## src/rtl/cache_read_streamer_pkg.sv

```systemverilog
// Shared definitions for the cache read streamer: FSM encoding and output buffer depth.
package cache_read_streamer_pkg;

    typedef enum logic [1:0] {
        ST_IDLE  = 2'd0,
        ST_FETCH = 2'd1,
        ST_DRAIN = 2'd2
    } state_t;

    // Entries held by the output buffer; read issue is throttled against this.
    localparam int BUF_DEPTH = 2;

endpackage

```

## src/rtl/skid_fifo2.sv

```systemverilog
// Two-entry output buffer with a bypass path: arriving cache data is presented
// directly when the buffer is empty, and is stored only if not taken at once.
module skid_fifo2
    import cache_read_streamer_pkg::*;
#(
    parameter int C_DATA_WIDTH = 128
) (
    input  logic                    clk,
    input  logic                    reset,
    input  logic                    wr_vld,
    input  logic [C_DATA_WIDTH-1:0] wr_data,
    input  logic                    wr_last,
    input  logic                    rd_rdy,
    output logic                    rd_vld,
    output logic [C_DATA_WIDTH-1:0] rd_data,
    output logic                    rd_last,
    output logic [1:0]              count
);

    logic [C_DATA_WIDTH-1:0] mem_data [BUF_DEPTH];
    logic                    mem_last [BUF_DEPTH];
    logic                    rd_ptr;
    logic                    wr_ptr;
    logic                    empty;
    logic                    bypass;
    logic                    push;
    logic                    pop_mem;

    // Head selection: stored entries always go first so order is preserved.
    always_comb begin
        empty   = (count == 2'd0);
        rd_vld  = !empty || wr_vld;
        rd_data = (empty && wr_vld) ? wr_data : mem_data[rd_ptr];
        rd_last = (empty && wr_vld) ? wr_last : mem_last[rd_ptr];
        bypass  = empty && wr_vld && rd_rdy;
        push    = wr_vld && !bypass;
        pop_mem = !empty && rd_rdy;
    end

    // Storage, pointers and occupancy; data is cleared too so idle output reads zero.
    always_ff @(posedge clk) begin
        if (!reset) begin
            rd_ptr <= 1'b0;
            wr_ptr <= 1'b0;
            count  <= 2'd0;
            for (int i = 0; i < BUF_DEPTH; i++) begin
                mem_data[i] <= '0;
                mem_last[i] <= 1'b0;
            end
        end else begin
            if (push) begin
                mem_data[wr_ptr] <= wr_data;
                mem_last[wr_ptr] <= wr_last;
                wr_ptr           <= ~wr_ptr;
            end
            if (pop_mem) begin
                rd_ptr <= ~rd_ptr;
            end
            count <= count + {1'b0, push} - {1'b0, pop_mem};
        end
    end

endmodule

```

## src/rtl/cache_read_streamer.sv

```systemverilog
// Streams a burst of cache entries out as valid/ready beats, wrapping the
// address around the cache and never over-issuing reads past the buffer space.
module cache_read_streamer
    import cache_read_streamer_pkg::*;
#(
    parameter int C_DATA_WIDTH    = 128,
    parameter int C_SIZE_OF_CACHE = 64
) (
    input  logic                               clk,
    input  logic                               reset,
    input  logic                               i_start,
    input  logic [$clog2(C_SIZE_OF_CACHE)-1:0] i_base_addr,
    input  logic [$clog2(C_SIZE_OF_CACHE):0]   i_burst_len,
    output logic [$clog2(C_SIZE_OF_CACHE)-1:0] o_cache_addr,
    output logic                               o_cache_rd_en,
    input  logic [C_DATA_WIDTH-1:0]            i_cache_data,
    input  logic                               i_cache_empty,
    output logic [C_DATA_WIDTH-1:0]            o_data,
    output logic                               o_data_is_valid,
    input  logic                               i_data_ready,
    output logic                               o_last,
    output logic                               o_busy,
    output logic                               o_done
);

    localparam int            AW      = $clog2(C_SIZE_OF_CACHE);
    localparam logic [AW:0]   MAX_LEN = (AW+1)'(C_SIZE_OF_CACHE);

    state_t          state;
    state_t          state_nxt;
    logic [AW-1:0]   addr;
    logic [AW:0]     reads_left;
    logic [AW:0]     len_clamped;
    logic            rd_en;
    logic            last_rd;
    logic            last_acc;
    logic            zero_start;
    logic            done_r;
    logic            rd_vld_p1;
    logic            rd_last_p1;
    logic [1:0]      buf_count;
    logic            fifo_vld;
    logic            fifo_last;

    // Next state, read issue throttle and burst-end detection.
    always_comb begin
        state_nxt   = state;
        len_clamped = (i_burst_len > MAX_LEN) ? MAX_LEN : i_burst_len;
        zero_start  = (state == ST_IDLE) && i_start && (len_clamped == '0);
        rd_en       = (state == ST_FETCH) && (reads_left != '0) && !i_cache_empty
                      && ((buf_count + {1'b0, rd_vld_p1}) < 2'(BUF_DEPTH));
        last_rd     = rd_en && (reads_left == (AW+1)'(1));
        last_acc    = (state == ST_DRAIN) && fifo_vld && i_data_ready && fifo_last;
        case (state)
            ST_IDLE:  if (i_start && (len_clamped != '0)) state_nxt = ST_FETCH;
            ST_FETCH: if (last_rd)  state_nxt = ST_DRAIN;
            ST_DRAIN: if (last_acc) state_nxt = ST_IDLE;
            default:  state_nxt = ST_IDLE;
        endcase
    end

    // State register.
    always_ff @(posedge clk) begin
        if (!reset) state <= ST_IDLE;
        else        state <= state_nxt;
    end

    // Address and read counters, done pulse, and the one-cycle read-latency stage.
    always_ff @(posedge clk) begin
        if (!reset) begin
            addr       <= '0;
            reads_left <= '0;
            done_r     <= 1'b0;
            rd_vld_p1  <= 1'b0;
            rd_last_p1 <= 1'b0;
        end else begin
            done_r <= zero_start || last_acc;
            if ((state == ST_IDLE) && i_start) begin
                addr       <= i_base_addr;
                reads_left <= len_clamped;
            end else if (rd_en) begin
                addr       <= addr + AW'(1);
                reads_left <= reads_left - (AW+1)'(1);
            end
            // p1: cache data for a read issued last cycle is on i_cache_data now
            rd_vld_p1  <= rd_en;
            rd_last_p1 <= last_rd;
        end
    end

    skid_fifo2 #(
        .C_DATA_WIDTH (C_DATA_WIDTH)
    ) u_buf (
        .clk     (clk),
        .reset   (reset),
        .wr_vld  (rd_vld_p1),
        .wr_data (i_cache_data),
        .wr_last (rd_last_p1),
        .rd_rdy  (i_data_ready),
        .rd_vld  (fifo_vld),
        .rd_data (o_data),
        .rd_last (fifo_last),
        .count   (buf_count)
    );

    assign o_cache_addr    = addr;
    assign o_cache_rd_en   = rd_en;
    assign o_data_is_valid = fifo_vld;
    assign o_last          = fifo_vld && fifo_last;
    assign o_busy          = (state != ST_IDLE);
    assign o_done          = done_r;

endmodule

```

## config.mk

```make
export PLATFORM = asap7
export DESIGN_NAME = cache_read_streamer
export DESIGN_NICKNAME = d
export VERILOG_FILES = /design/src/rtl/cache_read_streamer_pkg.sv /design/src/rtl/skid_fifo2.sv /design/src/rtl/cache_read_streamer.sv
export SDC_FILE = /design/constraint.sdc
export NUM_CORES = 1
export LEC_CHECK = 0
export BUFFER_PORTS_ARGS = -buffer_cell BUFx2_ASAP7_75t_R
export CAP_MARGIN = 20
export CORE_ASPECT_RATIO = 1.2
export CORE_UTILIZATION = 55
export CORNER = BC
export CTS_BUF_LIST = BUFx4_ASAP7_75t_R BUFx8_ASAP7_75t_R
export CTS_CLUSTER_DIAMETER = 25
export DETAILED_ROUTE_END_ITERATION = 6
export GPL_TIMING_DRIVEN = 0
export PLACE_DENSITY = 0.9
export REMOVE_ABC_BUFFERS = 1
export SLEW_MARGIN = 5
export SYNTH_ARGS = -nofsm -noshare
export SYNTH_HDL_FRONTEND = slang
export SYNTH_SLANG_ARGS = --single-unit
export TNS_END_PERCENT = 10
```

## constraint.sdc

```tcl
# times in ps, capacitances in fF
create_clock -name clk -period 250 [get_ports clk]
set_clock_uncertainty 20 [all_clocks]
set_input_delay 25 -clock clk [delete_from_list [all_inputs] [get_ports clk]]
set_output_delay 25 -clock clk [all_outputs]
set_load 1 [all_outputs]
```

# == Word-level counts from Yosys, hierarchy flattened ==
# Memory sizes are Yosys's and may differ from the RTL's. A register that Yosys moved wholly into a read port is not among the register bits.
# Index checks and enable logic that the tools add are counted.
# totals
regBits,22
in_bits,146
word_cells,81
memories,2
mem_bits_rw,258
# mem_list
name,depth,width,rd,rd_clocked_by_memory_dff,write_ports,line,rtl
u_buf.mem_data,2,128,1,1,2,skid_fifo2.sv:20,logic [C_DATA_WIDTH-1:0] mem_data [BUF_DEPTH];
u_buf.mem_last,2,1,1,1,2,skid_fifo2.sv:21,logic mem_last [BUF_DEPTH];
# op_classes
mux,25
eq_ne,6
addsub,5
n_lt_le_gt_ge,2
n_bitwise,2
reduce_logical,30
# ops
op,count
$mux W128,2
$reduce_or A128 Y1,1
$mux W7,3
$logic_and A1 B1 Y1,15
$mux W1,14
$reduce_bool A7 Y1,2
$mux W6,2
$eq A7 B1 Y1 const B,1
$gt A7 B7 Y1 const B,1
$logic_not A7 Y1,1
$sub A7 B1 Y7 const B,1
$add A6 B1 Y6 const B,1
$mux W2,3
$ne A2 B2 Y1 const B,3
$pmux W2 S3,1
$add A2 B1 Y2,2
$logic_not A2 Y1,2
$reduce_bool A2 Y1,2
$logic_not A1 Y1,3
$reduce_and A3 Y1,1
$eq A2 B1 Y1 const B,1
$eq A2 B2 Y1 const B,1
$logic_or A1 B1 Y1,2
$lt A2 B2 Y1 const B,1
3 further kinds,4

# == Longest topological paths before layout ==
# Gate-level depths: netlist (run 1).
# logic_depth
depth_word,10
depth_mapped,7
ltp_nobuf,4

# == Cells and area by module ==
# Synthesis (run 1) repeated with hierarchy kept, for this count alone.
# hier_totals
cells_unflattened,1612
area_unflattened_um2,195.299
# by_module_without_submodules
mod,cells_per_inst,n_inst,area_per_inst_um2
skid_fifo2,1469,1,178.867
cache_read_streamer,143,1,16.432

# == Least setup slack after synthesis (run 1) ==
# OpenSTA, ideal clock, no wires.
# synth_path
kind,register to output
startpoint,register u_buf.count[0]
endpoint,output port o_data[107]
stages_incl_launch_ff,8
slack_ps,34.7
arrival_time_ps,170.3
cell_sequence,DFFHQNx1 BUFx6f NAND2x2 OR2x2 BUFx2 BUFx2 OA211x2 AO21x1
# synth_between
elab_chain_cells,3
# synth_lines
element,line,rtl
start: declaration,skid_fifo2.sv:17,output logic [1:0] count
start signal: assignment,skid_fifo2.sv:59,"count <= count + {1'b0, push} - {1'b0, pop_mem};"
$logic_not A2 Y1,skid_fifo2.sv:31,empty = (count == 2'd0);
$logic_and A1 B1 Y1,skid_fifo2.sv:33,rd_data = (empty && wr_vld) ? wr_data : mem_data[rd_ptr];
$mux W128,skid_fifo2.sv:33,
end: declaration,cache_read_streamer.sv:18,"output logic [C_DATA_WIDTH-1:0] o_data,"
# Every way passes these cells.

==> results of run 1 <==
==> power by group through the flow <==
stage | logic, µW | clock network, µW | registers, µW
after floorplan | 311 | 0 | 1830
after global placement | 530 | 0 | 1830
after detailed placement | 480 | 0 | 1820
after CTS | 668 | 1420 | 1770
after global routing | 894 | 1490 | 1770
final | 881 | 1470 | 1770
==> critical path: cells and delay by family, from the launching register on <==
kind / cells / cell delay [ps]
compound gates: 2 / 47
simple gates: 1 / 8
flops: 1 / 49
buf+inv: 4 / 70
==> metrics by stage <==
stage	worst slack [ps]	cell area (µm²)	instances
floorplan	-516.0	183.4	1467
global placement	-652.5	208.5	1903
detailed placement	-99.80	214.9	1922
CTS	-48.73	263.6	2434
global route	-69.63	297.6	2871
finish	-64.43	297.6	2871
==> metal layers <==
metal	wire length, µm	vias to the layer above	global-route usage (%)
M7	25	-	0
M6	6	12	0
M5	748	14	5.691
M4	1445	741	4.352
M3	4312	3343	37.77
M2	1945	11420	32.78
M1	-	7802	-
==> placed cells by master (no fill, tap or decap), types with 6 or more instances in the layout <==
master	count
BUFx2	1031
AND3x1	143
BUFx12f	21
BUFx6f	20
INVx1	276
OA21x2	8
NAND2x1	124
DFFHQNx1	276
AND2x2	11
BUFx8	42
NAND2x2	17
AO21x1	268
BUFx4	10
AOI21x1	6
OA211x2	135
BUFx4f	6
OR3x1	8
BUFx3	91
BUFx16f	19
AO32x1	137
==> area by class of cell <==
class                   instances  area [µm²]
flip-flops and latches        281       82.03
clock inverters                 3      0.1895
multi-input cells             913       91.30
well taps                     152       4.432
inverters                     278       12.20
clock buffers                  50       8.019
repair buffers               1194       99.42
fillers                       968       55.89
==> cell usage after synthesis (2+ instances only) <==
master	number	area, µm²
AND2x2	11	0.9623
AND3x1	145	12.68
AND4x1	6	0.6124
AND5x1	3	0.3499
AO21x1	268	23.44
AO221x1	2	0.2916
AO32x1	137	15.98
AOI211x1	2	0.3499
AOI21x1	6	0.6998
BUFx2	114	8.311
BUFx3	25	2.187
BUFx4f	4	0.4666
BUFx6f	15	2.187
DFFHQNx1	281	81.94
INVx1	278	12.16
NAND2x1	140	12.25
NAND3x1	2	0.3208
NOR2x1	6	0.5249
OA211x2	135	15.75
OA21x2	8	0.8165
OAI21x1	5	0.5832
OR2x2	6	0.5249
OR3x1	9	0.7873
OR4x1	5	0.5103
OR5x1	2	0.2333
==> flip-flops by register name, summed over array words and instances, names as in the netlist, named ones only <==
signal          cells
u_buf.count         2
reads_left          7
rd_vld_p1           1
u_buf.wr_ptr        1
rd_last_p1          1
o_done              1
state               2
o_cache_addr        6
u_buf.mem_data    256
u_buf.rd_ptr        1
u_buf.mem_last      2
==> what timing repair did <==
action | in CTS | in global routing
setup buffers | 27 | 11
endpoints found under the hold margin | 278 | 188
pin swaps | 118 | 111
cloned | 25 | 10
setup endpoints to repair | 292 | 314
resized for setup | 146 | 39
hold buffers | 407 | 416
==> kinds of logic after synthesis <==
logic type             count (synthesis)
AND/OR/NAND/NOR                      339
flip-flops                           281
buffers and inverters                436
XOR/XNOR                               1
AO/OA/AOI/OAI                        568
==> how the worst min path moves through the flow <==
stage | from | end | depth (start not counted)
final | i_cache_data[25] | u_buf.mem_data[0][25] | 7
after detailed placement | i_cache_data[102] | u_buf.mem_data[0][102] | 2
after floorplan | reset | reads_left[6] | 1
after CTS | i_cache_data[107] | u_buf.mem_data[0][107] | 2
after global routing | i_cache_data[44] | u_buf.mem_data[1][44] | 7
after global placement | i_cache_data[63] | u_buf.mem_data[0][63] | 2
==> flow_metrics.env, run 1 <==
export IMPL_r2r_start="u_buf.count[0]"
export IMPL_fp_dieH_um=22.71
export IMPL_yosys_cell_types_count=35
export IMPL_io_buffers=284
export IMPL_period_share_pct=125.8
export IMPL_rows=76
export IMPL_vias_per_cell=8.125
export IMPL_min_period_ps=314.4
export IMPL_die_area_um2=437.2
export IMPL_cp_end_kind="output port"
export IMPL_synthToLayoutAreaGrowth_pct=51.42
export IMPL_grt_pass1_wl_mm=9.395
export IMPL_worst_ep_required_time_ps=205
export IMPL_clkTransAtPathRegs_ps=14
export IMPL_synth_comb_area_leader="compound AO/OA/AOI/OAI gates"
export IMPL_grt_ovfl_total=0
export IMPL_drt_pass1_iter_count=5
export IMPL_start_kind="register"
export IMPL_reg2reg_depth=8
export IMPL_worstPathMaxFanout=7
export IMPL_diodes=0
export IMPL_drc=0
export IMPL_gp_congestion=0.5482
export IMPL_power_uw=4121
export IMPL_peakVddDrop_uv=5576
export IMPL_synth_compound_area_share_pct=29.96
export IMPL_cap_violations=0
export IMPL_worst_skew_pair_late_latency_ps=81
export IMPL_clockPowerShare_pct=35.7
export IMPL_grt_setup_unrepaired="true"
export IMPL_synth_ff_type="DFFHQNx1"
export IMPL_yosysWarnings=1
export IMPL_cts_made_buffers=31
export IMPL_tns_ps=-11305
export IMPL_cts_root_buf="BUFx4"
export IMPL_p_sw_uw=1061
export IMPL_grt_pass1_vias=18160
export IMPL_seq_power_share_pct=42.9
export IMPL_die_w_um=19.26
export IMPL_r2r_end="u_buf.mem_data[0][43]"
export IMPL_syn_inst=1625
export IMPL_drt_first_iter_violations=928
export IMPL_async_flop_share_pct=0
export IMPL_slowest_stage="DFFHQNx3"
export IMPL_hp_class="input pin to register"
export IMPL_yosys_area_share_simple_pct=15.39
export IMPL_htree_levels=1
export IMPL_max_slew_margin_pct=33.58
export IMPL_violations="setup timing"
export IMPL_path_cells="BUFx6f, BUFx16f, BUFx12f, NAND2x1, OA211x2, AO21x1, BUFx3"
export IMPL_antenna_left=0
export IMPL_p_leak_uw=0.2260
export IMPL_synthAdderAreaFrac_pct=0
export IMPL_max_freq_mhz=3180
export IMPL_hold_ws_ps=1.304
export IMPL_ys_ff_latch=281
export IMPL_wl_per_cell_um=2.955
export IMPL_synth_avg_cell_area_um2=0.1209
export IMPL_post_dp_hpwl_mm=2.869
export IMPL_clock_sinks=281
export IMPL_ioPinCount=285
export IMPL_endpoint="o_data[51]"
export IMPL_crit_type="register to output port"
export IMPL_clockBufferDepth=3
export IMPL_p_per_area_nw_per_um2=13850
export IMPL_drive_gt1_share_pct=53.29
export IMPL_grtUsageTotal_pct=16.67
export IMPL_synth_xor_area_share_pct=0.08160
export IMPL_cts_tree="done"
export IMPL_drt_total_wl_mm=8.484
export IMPL_finalSetupViolCount=357
export IMPL_finalNetCount=2845
export IMPL_swShare_pct=25.74
export IMPL_routed_via_count=23330
export IMPL_ys_seq_area_share_pct=41.69
export IMPL_core_area_um2=353.5
export IMPL_p_int_uw=3060
export IMPL_final_max_slew_violation_count=0
export IMPL_tightest_slew_ps=212.5
export IMPL_fin_ws_ps=-64.43
export IMPL_p_comb_share_pct=21.4
export IMPL_status="finished with violations"
export IMPL_utilization_pct=84.19
export IMPL_hold_viol_final=0
export IMPL_netlist_area_um2=196.5
export IMPL_grt_start_max_net_pins=97
export IMPL_cp_arrival_ps=269
export IMPL_start_util_pct=55.60
export IMPL_rrSetupSlack_ps=-26
export IMPL_max_stage_delay_ps=49
Note: power is estimated with default switching activity, not from simulation.
==> inputs of run 2 (changes only) <==
- CELL_PAD_IN_SITES_DETAIL_PLACEMENT: default -> 1
- CELL_PAD_IN_SITES_GLOBAL_PLACEMENT: default -> 1
- CORE_UTILIZATION: 55 -> 45
- PLACE_DENSITY: 0.9 -> 0.94
==> run 2 against run 1 <==
The run still ends with setup timing unresolved. Power grew 0.88%. Count of clock-buffer cells in the layout grew 5. Highest routed layer unchanged. Final area shrank 5.8%. First-iteration DRC count shrank 29%. Largest power group unchanged. Critical path type unchanged. Combinational power shrank 9.6%. Sequential power is essentially flat.
==> flow_metrics.env, run 2 (synthesized netlist as in run 1, its figures left out) <==
export IMPL_hold_viol_final=0
export IMPL_violations="setup timing"
export IMPL_max_stage_delay_ps=48
export IMPL_cap_violations=0
export IMPL_clockBufferDepth=3
export IMPL_finalSetupViolCount=222
export IMPL_power_uw=4157
export IMPL_die_area_um2=524.6
export IMPL_cp_end_kind="output port"
export IMPL_fin_cells=2638
export IMPL_worst_ep_required_time_ps=205
export IMPL_core_area_um2=431.1
export IMPL_cts_made_buffers=34
export IMPL_fp_dieH_um=24.89
export IMPL_fin_ws_ps=-51.29
export IMPL_die_w_um=21.08
export IMPL_gp_congestion=0.5471
export IMPL_drt_first_iter_violations=657
export IMPL_r2r_start="u_buf.count[1]"
export IMPL_tightest_slew_ps=203.3
export IMPL_registers_top_by_ff_count="u_buf.mem_data"
export IMPL_clock_sinks=281
export IMPL_cts_root_buf="BUFx8"
export IMPL_status="finished with violations"
export IMPL_rows=84
export IMPL_diodes=0
export IMPL_reg2reg_depth=6
export IMPL_max_freq_mhz=3319
export IMPL_worstHoldStart="reset"
export IMPL_m3_length_mm=4.734
export IMPL_path_cells="NAND2x2, BUFx6f, OR2x6, BUFx16f, OA211x2, AO21x1, BUFx3"
export IMPL_antenna_left=0
export IMPL_worstPathMaxFanout=13
export IMPL_max_slew_margin_pct=36.47
export IMPL_min_to="u_buf.mem_data[1][95]"
export IMPL_ioPinCount=285
export IMPL_layout_commonest_cell="BUFx2"
export IMPL_drt_m2_wl_mm=2.496
export IMPL_drt_total_wl_mm=8.919
export IMPL_synthToLayoutAreaGrowth_pct=42.68
export IMPL_cp_buffers_inverters=3
export IMPL_vias_per_cell=8.155
export IMPL_largest_reg_flops=256
export IMPL_min_period_ps=301.3
export IMPL_slowest_stage="DFFHQNx2"
export IMPL_grtUsageTotal_pct=16.06
export IMPL_wl_per_cell_um=3.381
export IMPL_drive_gt1_share_pct=48.74
export IMPL_dr_wl_m4_mm=1.209
export IMPL_grt_start_max_net_pins=105
export IMPL_clkTransAtPathRegs_ps=13
export IMPL_htree_levels=2
export IMPL_p_leak_uw=0.2142
export IMPL_dp_cells=1936
export IMPL_finalNetCount=2594
export IMPL_cts_tree="done"
export IMPL_p_per_area_nw_per_um2=14820
export IMPL_grt_setup_unrepaired="true"
export IMPL_cp_top_family="compound AO/OA/AOI/OAI gates"
export IMPL_drt_pass1_iter_count=4
export IMPL_fillers=3424
export IMPL_drc=0
export IMPL_grt_pass1_wl_mm=10.72
export IMPL_start_util_pct=45.59
export IMPL_period_share_pct=120.5
export IMPL_grt_ovfl_total=0
export IMPL_routed_via_count=21510
export IMPL_start_kind="register"
export IMPL_final_cell_mix="792 x BUFx2, 276 x DFFHQNx1, 275 x INVx1, 268 x AO21x1, 143 x AND3x1"
export IMPL_r2r_end="u_buf.mem_data[0][80]"
export IMPL_pre_cts_ws_ps=-111.7
export IMPL_peakVddDrop_uv=4577
export IMPL_utilization_pct=65.05
export IMPL_crit_type="register to output port"
export IMPL_final_max_slew_violation_count=0
export IMPL_hold_depth=4
export IMPL_rrSetupSlack_ps=-11
export IMPL_hp_class="input pin to register"
export IMPL_post_dp_hpwl_mm=3.179
export IMPL_io_buffers=284
export IMPL_cp_arrival_ps=256
export IMPL_hold_ws_ps=0.5827
export IMPL_worst_skew_pair_late_latency_ps=62
export IMPL_grt_pass1_vias=18980
==> run 2: what timing repair did <==
action / 4_1_cts / 5_1_grt
resized for setup: 112 / 59
setup buffers: 30 / 12
setup endpoints to repair: 339 / 359
hold buffers: 410 / 159
hold endpoints to repair: 277 / 116
gates cloned: 16 / 18
pin swaps: 133 / 80
==> run 2: tightest hold or removal path: stages <==
cell    delay [ps]
BUFx2           12
BUFx6f          20
AND3x1          20
AO21x1          14
==> run 2: worst max path at each step <==
stage                                        end  cells after the start            from
after floorplan                           o_done                      3        register
after global placement                o_data[26]                      3        register
after detailed placement  u_buf.mem_data[1][127]                      7           reset
after CTS                             o_data[67]                      7        register
after global routing                  o_data[52]                      8  u_buf.count[0]
final                                 o_data[37]                      7  u_buf.count[0]
==> run 2: power breakdown <==
part | total (µW) | leakage [µW] | internal (µW) | switching, µW
sequential | 1770 | 0.0466 | 1740 | 32.2
clock | 1590 | 0.00789 | 925 | 665
combinational | 796 | 0.160 | 437 | 359
==> run 2: area by class of cell <==
class | instances | area, µm² | area share (%)
tap | 168 | 4.899 | 1.747
timing repair buffer | 938 | 80.18 | 28.59
multi-input combinational | 915 | 91.85 | 32.76
inverter | 278 | 12.22 | 4.357
clock inverter | 3 | 0.2041 | 0.07279
clock buffer | 55 | 9.040 | 3.224
sequential | 281 | 82.03 | 29.25
==> run 2: layer usage <==
| layer | part of all wire, % | global-route usage [%] |
|---|---|---|
| M2 | 28 | 32.87 |
| M7 | 0.045 | 0 |
| M3 | 53 | 36.50 |
| M5 | 5.3 | 4.111 |
| M6 | 0.011 | 0 |
| M4 | 14 | 3.794 |
==> run 2: stage by stage <==
step                      setup TNS (ps)  area [µm²]
final                              -6030       280.4
after global routing               -7133       280.4
after CTS                          -6290       262.9
after detailed placement          -23301       214.8
after global placement           -231090       209.0
after floorplan                   -98992       183.4
==> inputs of run 3 (changes only) <==
- CELL_PAD_IN_SITES_DETAIL_PLACEMENT: 1 -> 0
- TNS_END_PERCENT: 10 -> 50
==> run 3 against run 2 <==
The run still ends with setup timing unresolved. Combinational power about the same. Flip-flop and latch count is the same. Final cell count is 2.8% higher. Global-route usage decreased by 3.5 points. Sequential share of layout area fell by 0.33 points. Power down 3.4%. Setup slack got worse by 18 ps.
==> flow_metrics.env, run 3 (synthesized netlist as in run 1, its figures left out) <==
export IMPL_status="finished with violations"
export IMPL_violations="setup timing"
export IMPL_worstHoldStart="i_cache_data[34]"
export IMPL_final_cell_mix="881 x BUFx2, 276 x INVx1, 276 x DFFHQNx1, 268 x AO21x1, 142 x AND3x1"
export IMPL_max_stage_delay_ps=41
export IMPL_fillers=1631
export IMPL_multiInputGateArea_um2=91.84
export IMPL_peakVddDrop_uv=4984
export IMPL_use_m3_pct=27.04
export IMPL_start_util_pct=45.59
export IMPL_antenna_left=0
export IMPL_p_leak_uw=0.2127
export IMPL_wl_per_cell_um=2.459
export IMPL_clockBufferDepth=3
export IMPL_drt_m2_wl_mm=1.931
export IMPL_pre_cts_ws_ps=-110.0
export IMPL_gp_congestion=0.5471
export IMPL_layout_commonest_cell="BUFx2"
export IMPL_drt_first_iter_violations=546
export IMPL_routed_via_count=20650
export IMPL_m3_length_mm=3.426
export IMPL_min_period_ps=319.0
export IMPL_diodes=0
export IMPL_rrSetupSlack_ps=-39
export IMPL_cts_made_buffers=31
export IMPL_regArea_um2=82.03
export IMPL_r2r_end="u_buf.mem_data[1][105]"
export IMPL_fin_ws_ps=-69.01
export IMPL_registers_top_by_ff_count="u_buf.mem_data"
export IMPL_slowest_stage="INVx2"
export IMPL_cp_end_kind="register"
export IMPL_grt_setup_unrepaired="true"
export IMPL_clkTransAtPathRegs_ps=12
export IMPL_hold_ws_ps=0.4040
export IMPL_grt_start_max_net_pins=105
export IMPL_worstPathMaxFanout=100
export IMPL_hp_class="input pin to register"
export IMPL_die_w_um=21.08
export IMPL_hold_viol_final=0
export IMPL_io_buffers=284
export IMPL_cap_violations=0
export IMPL_drive_gt1_share_pct=50.29
export IMPL_ioPinCount=285
export IMPL_htree_levels=1
export IMPL_grt_ovfl_total=0
export IMPL_die_area_um2=524.6
export IMPL_clock_sinks=281
export IMPL_path_cells="BUFx2, BUFx2, BUFx6f, BUFx16f, INVx2, OR3x4, BUFx16f, AND3x1, AO21x1"
export IMPL_cp_arrival_ps=354
export IMPL_m2_usage_pct=26.44
export IMPL_max_slew_margin_pct=28.24
export IMPL_drc=0
export IMPL_drt_total_wl_mm=6.671
export IMPL_period_share_pct=127.6
export IMPL_p_per_area_nw_per_um2=14150
export IMPL_synthToLayoutAreaGrowth_pct=44.31
export IMPL_crit_start="reset"
export IMPL_final_max_slew_violation_count=0
export IMPL_worst_skew_pair_late_latency_ps=68
export IMPL_fp_dieH_um=24.89
export IMPL_worst_ep_required_time_ps=285
export IMPL_post_dp_hpwl_mm=2.856
export IMPL_max_freq_mhz=3135
export IMPL_start_kind="input pin"
export IMPL_hold_depth=6
export IMPL_finalSetupViolCount=333
export IMPL_grtUsageTotal_pct=12.59
export IMPL_grt_pass1_wl_mm=8.688
export IMPL_cts_tree="done"
export IMPL_reg2reg_depth=7
export IMPL_rows=84
export IMPL_finalNetCount=2670
export IMPL_dr_wl_m4_um=966
export IMPL_grt_pass1_vias=17710
export IMPL_endpoint="u_buf.mem_data[1][105]"
export IMPL_vias_per_cell=7.612
export IMPL_top_usage_layer="M3"
export IMPL_largest_reg_flops=256
export IMPL_r2r_start="u_buf.count[0]"
export IMPL_grt_m4_usage_pct=3.410
export IMPL_drt_pass1_iter_count=4
export IMPL_crit_type="input pin to register"
export IMPL_tightest_slew_ps=229.6
export IMPL_core_area_um2=431.1
export IMPL_cts_root_buf="BUFx8"
## run 3: cell count changes in the layout (fill, tap and decap cells not counted), sizes merged
cell	change
BUF	+74
INV	+1
## run 3: repair_timing
action                                 CTS  global route
endpoints found under the hold margin  277           169
hold buffers                           410           251
setup buffers                           27             5
gates cloned                            22             8
gates resized for setup                102            48
setup endpoints to repair              290           320
pin swaps                               35            58
## run 3: worst min path at each step
stage	to	slack (ps)
final	u_buf.mem_data[0][34]	0.4
after detailed placement	u_buf.mem_data[0][82]	22
after CTS	u_buf.mem_data[0][90]	-47
after global routing	u_buf.mem_data[0][16]	0.6
after global placement	u_buf.mem_data[0][10]	22
after floorplan	reads_left[6]	4
## run 3: stage by stage
| stage | utilization, % | TNS, ps | power (µW) | cells | cell area (µm²) |
|---|---|---|---|---|---|
| 2_1_floorplan | - | -98992 | 2140 | 1467 | 183.4 |
| 3_3_place_gp | 48.48 | -231090 | 2370 | 1919 | 209.0 |
| 3_5_place_dp | 49.82 | -22053 | 2303 | 1936 | 214.8 |
| 4_1_cts | 60.88 | -6021 | 3877 | 2449 | 262.4 |
| 5_1_grt | 65.79 | -9948 | 4084 | 2713 | 283.6 |
| 6_report | 65.79 | -10830 | 4014 | 2713 | 283.6 |
## run 3: per-layer routing
| layer | vias up | share of wire (%) |
|---|---|---|
| M7 | - | 0 |
| M6 | 0 | 0.030 |
| M5 | 4 | 5.1 |
| M4 | 357 | 14 |
| M3 | 2135 | 51 |
| M2 | 10700 | 29 |
| M1 | 7455 | - |
## run 3: final cells by class
type	instances	share of cell area, %
Multi-Input combinational cell	915	32.38
Tap cell	168	1.727
Clock inverter	4	0.08225
Inverter	278	4.298
Clock buffer	50	2.853
Sequential cell	281	28.92
Timing Repair Buffer	1017	29.74
## run 3: worst max-delay path, delay by kind of cell
| kind | cells | cell delay [ps] |
|---|---|---|
| and+or+nand+nor | 2 | 67 |
| buffers and inverters | 6 | 141 |
| AOI/OAI and AO/OA | 1 | 13 |
## run 3: report_power, final
part	switching, µW	internal [µW]
sequential	27.9	1740
clock	623	825
combinational	340	458
total	991	3020
